[src/rtl/gate_truth_table_engine.sv]
// gate_truth_table_engine: sweeps all 2^N inputs of a selectable gate, streaming rows and accumulating the truth table
module gate_truth_table_engine #(
  parameter int N = 2
) (
  input  logic                clk,
  input  logic                rst_n,
  input  logic                start,
  input  logic [2:0]          mode,
  input  logic                row_ready,
  output logic                row_valid,
  output logic [N-1:0]        row_in,
  output logic                row_y,
  output logic                busy,
  output logic                done,
  output logic [(1<<N)-1:0]   truth_table,
  output logic [N:0]          ones_count
);
  typedef enum logic [1:0] {IDLE, RUN, DONE} state_t;
  state_t state, state_nx;
  logic [N-1:0] idx;
  logic [2:0] mode_q;
  logic y, fire, last;
  always_comb begin
    y = 1'b0;
    case (mode_q)
      3'd0: y = &idx;
      3'd1: y = |idx;
      3'd2: y = ~&idx;
      3'd3: y = ~|idx;
      3'd4: y = ^idx;
      3'd5: y = ~^idx;
      3'd6: y = idx[0];
      default: y = ~idx[0];
    endcase
  end
  assign fire = (state == RUN) && row_ready;
  assign last = (idx == {N{1'b1}});
  always_comb begin
    state_nx = state;
    case (state)
      IDLE: state_nx = start ? RUN : IDLE;
      RUN:  state_nx = (fire && last) ? DONE : RUN;
      default: state_nx = IDLE;
    endcase
  end
  always_ff @(posedge clk or negedge rst_n)
    if (!rst_n) state <= IDLE;
    else state <= state_nx;
  // The terminal row is checked before incrementing, so idx never wraps.
  always_ff @(posedge clk or negedge rst_n) begin
    if (!rst_n) begin
      idx <= '0;
      mode_q <= 3'd0;
      truth_table <= '0;
      ones_count <= '0;
    end else if (state == IDLE && start) begin
      idx <= '0;
      mode_q <= mode;
      truth_table <= '0;
      ones_count <= '0;
    end else if (fire) begin
      truth_table[idx] <= y;
      ones_count <= ones_count + {{N{1'b0}}, y};
      if (!last) idx <= idx + 1'b1;
    end
  end
  assign row_valid = (state == RUN);
  assign row_in = row_valid ? idx : '0;
  assign row_y = row_valid & y;
  assign busy = (state != IDLE);
  assign done = (state == DONE);
endmodule

[config.mk]
export PLATFORM = asap7
export DESIGN_NAME = gate_truth_table_engine
export DESIGN_NICKNAME = d
export VERILOG_FILES = /design/src/rtl/gate_truth_table_engine.sv
export SDC_FILE = /design/constraint.sdc
export NUM_CORES = 1
export LEC_CHECK = 0
export BUFFER_PORTS_ARGS = -buffer_cell BUFx2_ASAP7_75t_R
export CAP_MARGIN = 20
export CORE_ASPECT_RATIO = 0.7
export CORE_UTILIZATION = 46
export CORNER = TC
export DETAILED_ROUTE_END_ITERATION = 12
export PLACE_DENSITY = 0.8
export SETUP_SLACK_MARGIN = 30.0
export SYNTH_ARGS = -nofsm -noshare
export SYNTH_HDL_FRONTEND = slang
export SYNTH_SLANG_ARGS = --single-unit
export TNS_END_PERCENT = 30
[constraint.sdc]
# times in ps, capacitances in fF
create_clock -name clk -period 240 [get_ports clk]
set_input_delay 24 -clock clk [delete_from_list [all_inputs] [get_ports clk]]
set_output_delay 24 -clock clk [all_outputs]
set_load 3 [all_outputs]
# Word-level counts from Yosys, hierarchy flattened
# Cells that the tools add are included.
dict set report word_totals {
  register_bits 14
  inputBits 7
  output_inout_bits 13
}
dict set report classes {
  n_addsub 2
  order_cmp 2
  n_eq_ne 10
  n_mux 15
  bitwise 2
  reduce_logical 15
}
# operator n
set ops {}
lappend ops {{two-way mux 2 bit} 5}
lappend ops {{== test 3 bit, second input constant} 3}
lappend ops {{two-way mux 4 bit} 2}
lappend ops {{case mux 1 bit (7 select lines)} 1}
lappend ops {{== test 3 x 2 -> 1 bit, second input constant} 2}
lappend ops {{two-way mux 3 bit} 2}
lappend ops {{bitwise mux 4 bit} 1}
lappend ops {{== test 2 bit, second input constant} 2}
lappend ops {{logical AND 1 bit} 4}
lappend ops {{case mux 2 bit (2 select lines)} 1}
lappend ops {{AND reduction 2 bit} 2}
lappend ops {{nonzero test 2 bit} 2}
lappend ops {{adder 3 x 1 -> 3 bit} 1}
lappend ops {{== test 3 x 1 -> 1 bit, second input constant} 1}
lappend ops {{zero test 3 bit} 1}
lappend ops {{< comparator 2 x 3 -> 1 bit, second input constant} 1}
lappend ops {{adder 2 x 1 -> 2 bit, second input constant} 1}
lappend ops {{demux 1 bit (select 2 bit)} 1}
lappend ops {{== test 2 x 1 -> 1 bit, second input constant} 1}
lappend ops {{greater-or-equal comparator 2 x 1 -> 1 bit, second input constant} 1}
lappend ops {{zero test 1 bit} 2}
lappend ops {{zero test 2 bit} 1}
lappend ops {{two-way mux 1 bit} 2}
lappend ops {{!= test 2 x 1 -> 1 bit, second input constant} 1}
lappend ops {{other kinds (5)} 5}

# Logic depth before layout (Yosys ltp)
# Gate-level depths: netlist (run 1).
dict set report depth {
  word_depth 7
  mapped_depth 7
}

# Worst setup path after synthesis (run 1)
# OpenSTA, ideal clock, no wires.
dict set report synth_path {
  kind {register to register}
  start {reg mode_q[1]}
  end {reg truth_table[3]}
  setup_ps 7.7
  arrival_ps 240.5
  slack_ps -8.2
  path_stages_with_launch 7
  n_path_buf 0
  period_less_slack_ps 248.2
  cell_sequence {DFFASRHQNx1 -> INVx1 -> OR3x1 -> OA211x2 -> OR3x1 -> AO32x1 -> AND2x4}
}
dict set report synth_via {
  elab_chain_cells 5
}
# item line
set synth_lines {}
lappend synth_lines {{start, declared} 21} ;# logic [2:0] mode_q;
lappend synth_lines {{start signal, assigned} 58} ;# mode_q <= mode;
lappend synth_lines {{== test 3 bit (tied with other cells)} 25} ;# case (mode_q)
lappend synth_lines {{case mux 1 bit (7 select lines) (*)} 25}
lappend synth_lines {{bitwise mux 4 bit (*)} 62} ;# truth_table[idx] <= y;
lappend synth_lines {{two-way mux 4 bit (*)} 61} ;# end else if (fire) begin
lappend synth_lines {{two-way mux 4 bit (*)} 56} ;# end else if (state == IDLE && start) begin
lappend synth_lines {{end signal, assigned by index} 62}
lappend synth_lines {{end, declared} 15} ;# output logic [(1<<N)-1:0] truth_table,
# Every way passes the cells marked *; elsewhere a longest branch is shown, timed or not. The select of a mux whose other input is x is not followed.
# A chain may end at the register's enable or synchronous reset.

# Worst setup path after layout (run 1)
dict set report layout_path {
  start {reg mode_q[0]}
  end {out row_y}
}
dict set report layout_via {
  elab_chain_cells 3
}
# item line
set layout_lines {}
lappend layout_lines {{== test 3 bit (tied with other cells)} 25}
lappend layout_lines {{case mux 1 bit (7 select lines) (*)} 25}
lappend layout_lines {{AND 1 bit (*)} 69} ;# assign row_y = row_valid & y;
lappend layout_lines {{end, declared} 12} ;# output logic row_y,
# Every way passes the cells marked *; elsewhere a longest branch is shown, timed or not.

==> results by group, run 1 <==
Route
  • Routed Antenna Nets: 0
  • M2 wire length: 96 um
  • Vias/cell: 5.483
  • Vias post-DR: 987
  • DR iter-0 viols: 23
  • M3 Routed Length: 120 um
  • M4 routed wirelength: 27 um
  • Drt drc: 0
  • Final WL: 250 um
  • DR pass1 iterations: 3
  • Avg WL per Cell: 1.389 um

Timing
  • Unrepaired setup endpoints after global routing: yes
  • Final Setup Violations: 10
  • Final Hold Vio Count: 0
  • Fmax: 3.373 GHz
  • Minimum clock period: 296.4 ps
  • Worst Tran Pin Value: 60.08 ps
  • Max-slew violation count: 0
  • Period utilization: 123.5%
  • Worst Slack Setup Final: -56.43 ps
  • Total Neg Setup Slack: -193.6 ps
  • Slew margin rel.: 81.23%
  • Final hold slack: 11.09 ps
  • Skew final: 3.482 ps

Worst setup path
  • WP buf/inv: 1
  • CP delay by family, top: flip-flops
  • CP Data Required Time: 216 ps
  • R2r worst-path depth: 8
  • Critical path class: reg -> out
  • Slowest CP cell: DFFASRHQNx1
  • CP Max Fanout: 5
  • Cell Chain, Critical Path: XNOR2x1 -> OR3x1 -> AO31x2 -> AND3x2 -> AND2x2 -> BUFx3
  • R2R Setup Slk: -35 ps
  • Crit-path max cell delay: 80 ps
  • CP startpoint kind: flip-flop
  • Worst R2R Start: mode_q[0]
  • Crit path DAT: 272 ps
  • R2r endpoint: truth_table[3]
  • CP endpoint kind: output port

GRT
  • Grt ovf: 0
  • Global Route Usage Sum: 6.159%
  • Largest net degree at the start of global routing: 15
  • First-pass GRT wire length: 411 um
  • Vias in the first global route: 930

Outcome
  • Status: finished, violations left
  • Failing checks: negative setup slack

Logic synthesis
  • Average footprint of a synthesized cell: 0.1333 um^2
  • Area fraction of the dominant cell type after synthesis: 41.04%
  • Distinct cells, synth: 26
  • Synth area leaders: DFFASRHQNx1 (41%), OR3x1 (6.8%), AND2x2 (5.4%)
  • Async set or reset register ratio after synthesis: 100.0%
  • Synthesized area: 12.93 um^2
  • Synth Flop Type: DFFASRHQNx1
  • Top-count cell post-synth: INVx1
  • Warnings, synthesis: 1
  • Post-synthesis sequential area ratio: 41.04%
  • Synth Register Bits: 14
  • Area leader, netlist: DFFASRHQNx1
  • Top cells by count, synth: INVx1 (15), DFFASRHQNx1 (14), OR3x1 (10)
  • Cells after Synth: 97

Power and ir drop
  • Peak supply drop: 0.006221 V
  • Psw: 231.2 uW
  • P_int: 340.2 uW
  • Sequential power share: 23.9%
  • Clk network pwr share: 6.0%
  • Switching Share: 40.46%
  • Logic pwr share: 70.1%
  • Leak pwr: 0.01358 uW
  • Pwr/cell area: 32070 mW/mm^2
  • Final total power: 571.4 uW

Clock tree
  • Worst-Skew Late Latency: 43 ps
  • H-tree depth: 1
  • Total CTS buffers: 3
  • Clock-pin slew on the worst setup and hold paths: 25 ps
  • Clock sinks: 14
  • Maximum clock insertion buffer count: 2
  • CTS tree: done
  • CTS root buf: BUFx2

Die
  • # IOs: 20
  • Site Rows: 16
  • Die X: 8.337 um
  • Core area: 27.06 um^2
  • Initial Util: 47.79%
  • Die Ht: 6.436 um
  • Die area: 53.66 um^2

Cells and area
  • Fraction of layout cells with a size suffix above 1: 47.30%
  • Area Growth Syn to Fin: 37.77%
  • # diodes: 0
  • Layout fillers: 137
  • Fin util: 65.84%
  • Final net count: 157

Flow run
  • # Max-Cap Violations: 0

Place
  • HPWL after detailed placement: 201.1 um
  • IO buf count: 19
  • RePlAce Congestion: 0.4783

Min path
  • HP Class: in -> async
cell families after synthesis:
kind of cell	share of synthesized area, %
AOI/OAI and AO/OA	15.78
xor gates and xnor gates	3.946
adders and majority gates	1.015
buffers and inverters	9.357
DFF	41.04
other	0.3382
and+or+nand+nor	28.52
worst min-delay path: cells and delay by family:
family	cells	cell delay [ps]
buffers and inverters	3	64
metal layers:
| layer | share of wire [%] | track usage [%] | vias to the layer above |
|---|---|---|---|
| M1 | - | - | 402 |
| M2 | 38 | 14.55 | 531 |
| M3 | 48 | 10.86 | 45 |
| M4 | 11 | 3.456 | 9 |
| M5 | 2.4 | 1.642 | 0 |
| M6 | 0 | 0 | 0 |
| M7 | 0 | 0 | - |
how the worst max path moves through the flow:
stage | from | to | slack (ps) | depth (start not counted)
detailed placement | mode_q[0] | row_y | -18 | 6
finish | mode_q[0] | row_y | -56 | 6
global route | mode_q[0] | row_y | -64 | 6
floorplan | idx[0] | ones_count[2] | -1 | 7
global placement | mode_q[0] | row_y | -13 | 6
CTS | idx[0] | row_y | -57 | 6
flip-flops by register name, indices dropped and copies added, names as in the netlist:
| register | flops |
|---|---|
| state | 2 |
| truth_table | 4 |
| mode_q | 3 |
| idx | 2 |
| ones_count | 3 |
cells in the final DEF (no fill, tap or decap):
| cell type | count |
|---|---|
| AND2x2 | 8 |
| AND2x4 | 1 |
| BUFx2 | 20 |
| BUFx3 | 17 |
| AND3x2 | 1 |
| AO31x2 | 1 |
| NOR2x1 | 2 |
| AND3x1 | 7 |
| NAND2x1 | 8 |
| DFFASRHQNx1 | 14 |
| INVx4 | 1 |
| AO32x1 | 1 |
| AO21x1 | 6 |
| INVx3 | 1 |
| AOI211x1 | 1 |
| INVx2 | 2 |
| OA211x2 | 4 |
| INVx1 | 12 |
| OR2x2 | 1 |
| BUFx6f | 5 |
| MAJx2 | 1 |
| AOI21x1 | 1 |
| OR3x1 | 10 |
| XNOR2x1 | 2 |
| OA21x2 | 4 |
| AND3x4 | 2 |
| TIEHIx1 | 14 |
| XOR2x2 | 1 |
final cells by class:
cell class                      instances  area (um^2)  area share (%)
Sequential cell                        14        5.307           29.79
Clock buffer                            3       0.2187           1.227
Tap cell                               32       0.9331           5.237
Multi-Input combinational cell         62        6.488           36.42
Timing Repair Buffer                   39        3.455           19.39
Inverter                               16       0.8019           4.501
Tie cell                               14       0.6124           3.437
timing repair:
action | 4_1_cts | 5_1_grt
hold buffers | 2 | 0
hold endpoints to repair | 14 | 0
cloned | 0 | 0
setup buffers | 3 | 1
pin swaps | 7 | 3
gates resized for setup | 12 | 1
endpoints found under the setup margin | 12 | 13
power by group through the flow:
| stage | Clock, uW | Combinational, uW | Sequential [uW] |
|---|---|---|---|
| 2_1_floorplan | 0 | 274 | 132 |
| 3_3_place_gp | 0 | 357 | 138 |
| 3_5_place_dp | 0 | 361 | 139 |
| 4_1_cts | 34.4 | 396 | 137 |
| 5_1_grt | 36.4 | 416 | 139 |
| 6_report | 34.0 | 401 | 137 |
stage by stage:
stage,area (um^2),setup slack (ps),cells
after floorplan,13.63,-1.409,110
after global placement,16.74,-13.37,171
after detailed placement,16.74,-18.26,171
after CTS,17.71,-56.59,179
after global routing,17.82,-63.72,180
final,17.82,-56.43,180
(Power assumes the default switching activity.)
==> run 2: changes to the inputs <==
--- a/config.mk
+++ b/config.mk
@@ -10,6 +10,7 @@
 export CORE_ASPECT_RATIO = 0.7
 export CORE_UTILIZATION = 46
 export CORNER = TC
+export CTS_CLUSTER_DIAMETER = 5
 export DETAILED_ROUTE_END_ITERATION = 12
 export PLACE_DENSITY = 0.8
 export SETUP_SLACK_MARGIN = 30.0
==> constraint.sdc (replaced) <==
# times in ps, capacitances in fF
create_clock -name clk -period 240 [get_ports clk]
set_input_delay 24 -clock clk [delete_from_list [all_inputs] [get_ports clk]]
set_output_delay 24 -clock clk [all_outputs]
set_load 10 [all_outputs]
==> run 2 against run 1 <==
  * The run still ends with negative setup slack unresolved
  * Worst setup slack got worse by 20 ps
  * Wire length increased by 24%
  * Utilization rose by 4.6 points
  * Critical path type unchanged
  * Critical endpoint unchanged
  * Largest power group unchanged
==> results by group, run 2 (synthesis results as in run 1) <==
Outcome
  • Status: finished, violations left (unchanged)
  • Failing checks: negative setup slack (unchanged)

Timing
  • Total Neg Setup Slack: -347.2 ps (was -193.6 ps)
  • Fmax: 3.156 GHz (was 3.373 GHz)
  • Final Hold Vio Count: 0 (unchanged)
  • Minimum clock period: 316.8 ps (was 296.4 ps)
  • Slew margin rel.: 80.41% (was 81.23%)
  • Max-slew violation count: 0 (unchanged)
  • Skew final: 3.040 ps (was 3.482 ps)
  • Period utilization: 132.0% (was 123.5%)
  • Unrepaired setup endpoints after global routing: yes (unchanged)
  • Final Setup Violations: 10 (unchanged)
  • Worst Slack Setup Final: -76.84 ps (was -56.43 ps)
  • Final hold slack: 12.85 ps (was 11.09 ps)
  • Worst Tran Pin Value: 62.70 ps (was 60.08 ps)

Worst setup path
  • R2r endpoint: ones_count[2] (was truth_table[3])
  • CP Max Fanout: 6 (was 5)
  • Critical path class: reg -> out (unchanged)
  • CP Launch Point: idx[0] (was mode_q[0])
  • R2R Setup Slk: -51 ps (was -35 ps)
  • Worst R2R Start: idx[0] (was mode_q[0])
  • Slowest CP cell: DFFASRHQNx1 (unchanged)
  • Cell Chain, Critical Path: AND2x2 -> OR3x1 -> AO21x1 -> AND3x4 -> AND2x4 -> BUFx12f (was XNOR2x1 -> OR3x1 -> AO31x2 -> AND3x2 -> AND2x2 -> BUFx3)
  • CP delay by family, top: simple AND/OR/NAND/NOR gates (was flip-flops)
  • CP endpoint kind: output port (unchanged)
  • CP Data Required Time: 216 ps (about the same)
  • Crit path DAT: 293 ps (was 272 ps)
  • Crit-path max cell delay: 84 ps (was 80 ps)
  • CP startpoint kind: flip-flop (unchanged)
  • R2r worst-path depth: 8 (unchanged)
  • WP buf/inv: 1 (unchanged)

Clock tree
  • H-tree depth: 1 (unchanged)
  • Worst-Skew Late Latency: 43 ps (about the same)
  • CTS root buf: BUFx2 (unchanged)
  • CTS tree: done (unchanged)
  • Total CTS buffers: 3 (unchanged)
  • Maximum clock insertion buffer count: 2 (unchanged)
  • Clock sinks: 14 (unchanged)
  • Clock-pin slew on the worst setup and hold paths: 27 ps (was 25 ps)

Route
  • DR iter-0 viols: 68 (was 23)
  • Avg WL per Cell: 1.679 um (was 1.389 um)
  • Routed Antenna Nets: 0 (unchanged)
  • DR pass1 iterations: 4 (was 3)
  • Vias/cell: 5.891 (was 5.483)
  • Drt drc: 0 (unchanged)
  • Final WL: 309 um (was 250 um)
  • Vias post-DR: 1084 (was 987)

Min path
  • Hold Crit Endpoint: mode_q[2]
  • Hold Startpoint: mode[2]
  • HP Class: in -> reg (was in -> async)
  • Hold Path Stages: 3

Cells and area
  • Largest register FFs: 4 (unchanged)
  • Leading cell type in the layout, fill and taps excluded: BUFx3 (was BUFx2)
  • Largest Register: truth_table (unchanged)
  • Fraction of layout cells with a size suffix above 1: 51.32% (was 47.30%)
  • Layout fillers: 116 (was 137)
  • Area Growth Syn to Fin: 47.47% (was 37.77%)
  • Commonest non-fill, non-tap cells in the layout: BUFx3 (19), BUFx2 (17), DFFASRHQNx1 (14), TIEHIx1 (14), INVx1 (11) (was BUFx2 (20), BUFx3 (17), DFFASRHQNx1 (14), TIEHIx1 (14), INVx1 (12))
  • Regs by FF count: truth_table (4), mode_q (3), ones_count (3) (unchanged)
  • Final net count: 160 (was 157)
  • # diodes: 0 (unchanged)

GRT
  • Largest net degree at the start of global routing: 15 (unchanged)
  • Grt ovf: 0 (unchanged)
  • First-pass GRT wire length: 486 um (was 411 um)
  • Global Route Usage Sum: 7.346% (was 6.159%)
  • Vias in the first global route: 1004 (was 930)

Place
  • HPWL after detailed placement: 198.1 um (was 201.1 um)
  • Pre-CTS setup slack: -34.56 ps (was -18.26 ps)
  • IO buf count: 19 (unchanged)
  • RePlAce Congestion: 0.5131 (was 0.4783)

Power and ir drop
  • Final total power: 761.4 uW (was 571.4 uW)
  • Leak pwr: 0.01552 uW (was 0.01358 uW)
  • Pwr/cell area: 39920 mW/mm^2 (was 32070 mW/mm^2)
  • Peak supply drop: 0.006683 V (was 0.006221 V)

Die
  • Die Ht: 6.436 um (unchanged)
  • Initial Util: 47.79% (unchanged)
  • Die X: 8.337 um (unchanged)
  • # IOs: 20 (unchanged)
  • Core area: 27.06 um^2 (unchanged)
  • Site Rows: 16 (unchanged)
  • Die area: 53.66 um^2 (unchanged)

Flow run
  • # Max-Cap Violations: 0 (unchanged)
run 2: worst max path at each step:
stage | end | slack (ps) | cells past startpoint
CTS | row_y | -77 | 6
floorplan | ones_count[0] | -4 | 7
detailed placement | row_y | -35 | 6
global route | row_y | -84 | 6
finish | row_y | -77 | 6
global placement | row_y | -30 | 6
run 2: routing by layer:
metal | vias to the layer above | global-route usage (%) | wire length [um]
M5 | 0 | 1.806 | 8
M1 | 409 | - | -
M3 | 86 | 15.41 | 162
M4 | 17 | 3.221 | 35
M7 | - | 0 | 0
M6 | 0 | 0 | 0
M2 | 572 | 15.41 | 103
run 2: through the flow:
| step | util, % | cells | instance area [um^2] |
|---|---|---|---|
| 2_1_floorplan | - | 110 | 13.81 |
| 5_1_grt | 70.47 | 184 | 19.07 |
| 3_3_place_gp | 62.28 | 171 | 16.85 |
| 3_5_place_dp | 62.28 | 171 | 16.85 |
| 6_report | 70.47 | 184 | 19.07 |
| 4_1_cts | 68.48 | 181 | 18.53 |
run 2: power by group:
group / total (uW) / internal (uW) / switching [uW] / leakage [uW]
combinational: 573 / 277 / 296 / 0.0128
clock: 50.8 / 26.8 / 24.1 / 0.000443
sequential: 138 / 109 / 28.9 / 0.00232
total: 761 / 413 / 349 / 0.0155
run 2: area by class of cell:
cell class | instances | area, um^2 | share of cell area, %
multi-input cells | 62 | 6.794 | 35.63
flip-flops and latches | 14 | 5.307 | 27.83
repair buffers | 42 | 4.228 | 22.17
well taps | 32 | 0.9331 | 4.893
inverters | 16 | 0.8019 | 4.205
tie cells | 14 | 0.6124 | 3.211
clock buffers | 4 | 0.3937 | 2.064
run 2: worst reg2reg max path: stages, from the launching register on:
cell and delay (ps):
DFFASRHQNx1 84, AND2x2 37, OR3x1 29, AO21x1 26, BUFx3 21, BUFx3 17
AND3x4 26, AOI21x1 13, OA21x2 23
run 2: repair_timing:
item | in CTS | in global routing
endpoints found under the setup margin | 13 | 18
pin swaps | 2 | 5
resized for setup | 28 | 5
endpoints found under the hold margin | 14 | 0
hold buffers | 2 | 0
setup buffers | 4 | 3
==> run 3: changes to the inputs <==
--- a/config.mk
+++ b/config.mk
@@ -10,6 +10,7 @@
 export CORE_ASPECT_RATIO = 0.7
 export CORE_UTILIZATION = 46
 export CORNER = TC
+export CTS_BUF_LIST = BUFx4_ASAP7_75t_R
 export CTS_CLUSTER_DIAMETER = 5
 export DETAILED_ROUTE_END_ITERATION = 12
 export PLACE_DENSITY = 0.8
==> run 3 against run 2 <==
  * The flow still finishes with violations (negative setup slack)
  * Non-clock buffer count grew 1
  * Worst setup slack gained 0.54 ps
  * Worst hold slack lost 6.8 ps
  * Sequential share of layout area shrank 0.11 points
  * Die area is the same
  * Critical endpoint unchanged
==> results by group, run 3 (synthesis results as in run 1) <==
Outcome
  • Status: finished, violations left (unchanged)
  • Failing checks: negative setup slack (unchanged)

Clock tree
  • Maximum clock insertion buffer count: 2 (unchanged)
  • H-tree depth: 1 (unchanged)
  • CTS tree: done (unchanged)
  • Total CTS buffers: 3 (unchanged)
  • Worst-Skew Late Latency: 50 ps (was 43 ps)
  • Clock-pin slew on the worst setup and hold paths: 19 ps (was 27 ps)
  • Clock sinks: 14 (unchanged)
  • CTS root buf: BUFx4 (was BUFx2)

Timing
  • Period utilization: 131.8% (was 132.0%)
  • Final Setup Violations: 11 (was 10)
  • Fmax: 3.162 GHz (was 3.156 GHz)
  • Final Hold Vio Count: 0 (unchanged)
  • Worst Tran Pin Value: 62.70 ps (about the same)
  • Skew final: 2.069 ps (was 3.040 ps)
  • Unrepaired setup endpoints after global routing: yes (unchanged)
  • Minimum clock period: 316.3 ps (was 316.8 ps)
  • Max-slew violation count: 0 (unchanged)
  • Slew margin rel.: 80.40% (was 80.41%)
  • Worst Slack Setup Final: -76.30 ps (was -76.84 ps)

Route
  • Vias post-DR: 1097 (was 1084)
  • M2 wire length: 103 um (unchanged)
  • Drt drc: 0 (unchanged)
  • Top Metal Used: M5 (unchanged)
  • M4 routed wirelength: 33 um (was 35 um)
  • Avg WL per Cell: 1.562 um (was 1.679 um)
  • Final WL: 289 um (was 309 um)
  • Vias/cell: 5.930 (was 5.891)
  • DR pass1 iterations: 2 (was 4)
  • Routed Antenna Nets: 0 (unchanged)
  • M3 Routed Length: 146 um (was 162 um)
  • DR iter-0 viols: 26 (was 68)

GRT
  • Vias in the first global route: 1037 (was 1004)
  • Largest net degree at the start of global routing: 15 (unchanged)
  • First-pass GRT wire length: 478 um (was 486 um)
  • Global Route Usage Sum: 7.097% (was 7.346%)
  • Grt ovf: 0 (unchanged)

Cells and area
  • Layout fillers: 108 (was 116)
  • Area of the multi-input gates: 6.853 um^2 (was 6.794 um^2)
  • Final net count: 161 (was 160)
  • # diodes: 0 (unchanged)
  • Fraction of layout cells with a size suffix above 1: 52.29% (was 51.32%)
  • Design area: 19.14 um^2 (was 19.07 um^2)
  • Leading cell type in the layout, fill and taps excluded: BUFx3 (unchanged)
  • Area Growth Syn to Fin: 48.03% (was 47.47%)
  • FF/Latch Area: 5.307 um^2 (unchanged)
  • Largest register FFs: 4 (unchanged)
  • Regs by FF count: truth_table (4), mode_q (3), ones_count (3) (unchanged)
  • Commonest non-fill, non-tap cells in the layout: BUFx3 (18), BUFx2 (15), DFFASRHQNx1 (14), TIEHIx1 (14), INVx1 (11) (was BUFx3 (19), BUFx2 (17), DFFASRHQNx1 (14), TIEHIx1 (14), INVx1 (11))
  • Largest Register: truth_table (unchanged)

Place
  • RePlAce Congestion: 0.5131 (unchanged)
  • Pre-CTS setup slack: -34.56 ps (unchanged)
  • DP Area: 16.85 um^2 (unchanged)
  • HPWL after detailed placement: 198.1 um (unchanged)
  • IO buf count: 19 (unchanged)

Worst setup path
  • Stages on worst setup path: 6 (unchanged)
  • R2R Setup Slk: -47 ps (was -51 ps)
  • CP Launch Point: mode_q[0] (was idx[0])
  • CP endpoint kind: output port (unchanged)
  • R2r worst-path depth: 8 (unchanged)
  • Worst R2R Start: mode_q[0] (was idx[0])
  • CP Data Required Time: 216 ps (about the same)
  • CP delay by family, top: simple AND/OR/NAND/NOR gates (unchanged)
  • R2r endpoint: ones_count[1] (was ones_count[2])
  • CP startpoint kind: flip-flop (unchanged)
  • Crit-path max cell delay: 80 ps (was 84 ps)
  • Slowest CP cell: DFFASRHQNx1 (unchanged)
  • Critical path class: reg -> out (unchanged)
  • Crit path DAT: 292 ps (was 293 ps)
  • WP buf/inv: 1 (unchanged)
  • Cell Chain, Critical Path: AND2x2 -> OR3x1 -> AO21x1 -> AND3x4 -> AND2x4 -> BUFx12f (unchanged)
  • CP Max Fanout: 5 (was 6)

Power and ir drop
  • Leak pwr: 0.01556 uW (was 0.01552 uW)
  • Pwr/cell area: 39510 mW/mm^2 (was 39920 mW/mm^2)
  • Final total power: 756.3 uW (was 761.4 uW)
  • Peak supply drop: 0.006936 V (was 0.006683 V)

Die
  • Site Rows: 16 (unchanged)
  • Core area: 27.06 um^2 (unchanged)
  • Die area: 53.66 um^2 (unchanged)
  • # IOs: 20 (unchanged)
  • Initial Util: 47.79% (unchanged)
  • Die Ht: 6.436 um (unchanged)
  • Die X: 8.337 um (unchanged)

Min path
  • HP Class: in -> async (was in -> reg)

Flow run
  • # Max-Cap Violations: 0 (unchanged)
run 3: area by class of cell:
class                      instances  share of cell area [%]
clock inverter                     1                  0.3046
multi-input combinational         62                   35.80
tap                               32                   4.874
inverter                          16                   4.341
tie                               14                   3.199
sequential                        14                   27.72
timing repair buffer              43                   22.16
clock buffer                       3                   1.599
run 3: power breakdown:
group / internal (uW) / switching (uW)
clock network: 23.7 / 24.9
logic: 276 / 294
registers: 109 / 28.3
total: 409 / 347
run 3: metal layers:
layer  track usage (%)  vias to the layer above
M1                   -                      411
M2               14.62                      593
M3               15.11                       83
M4               3.614                       10
M5               1.232                        0
M6                   0                        0
M7                   0                        -
run 3: worst max path at each step:
stage | endpoint | slack [ps]
floorplan | ones_count[0] | -4
global placement | row_y | -30
detailed placement | row_y | -35
CTS | row_y | -80
global route | row_y | -83
finish | row_y | -76
run 3: per-stage QoR:
stage | utilization (%) | hold slack [ps] | TNS [ps] | instances
after floorplan | - | 2.837 | -8.825 | 110
after CTS | 68.59 | 7.037 | -268.3 | 181
after global placement | 62.28 | 31.67 | -120.4 | 171
after global routing | 70.74 | 8.000 | -469.6 | 185
after detailed placement | 62.28 | 32.92 | -150.2 | 171
final | 70.74 | 6.014 | -399.4 | 185
run 3: tightest hold or removal path, stage by stage:
cell   delay (ps)
BUFx2          13
BUFx2          16
BUFx2          37
run 3: what timing repair did:
action	in CTS	in global routing
gates resized for setup	27	7
pin swaps	6	5
hold endpoints to repair	14	0
setup buffers	4	4
endpoints found under the setup margin	13	17
hold buffers	2	0
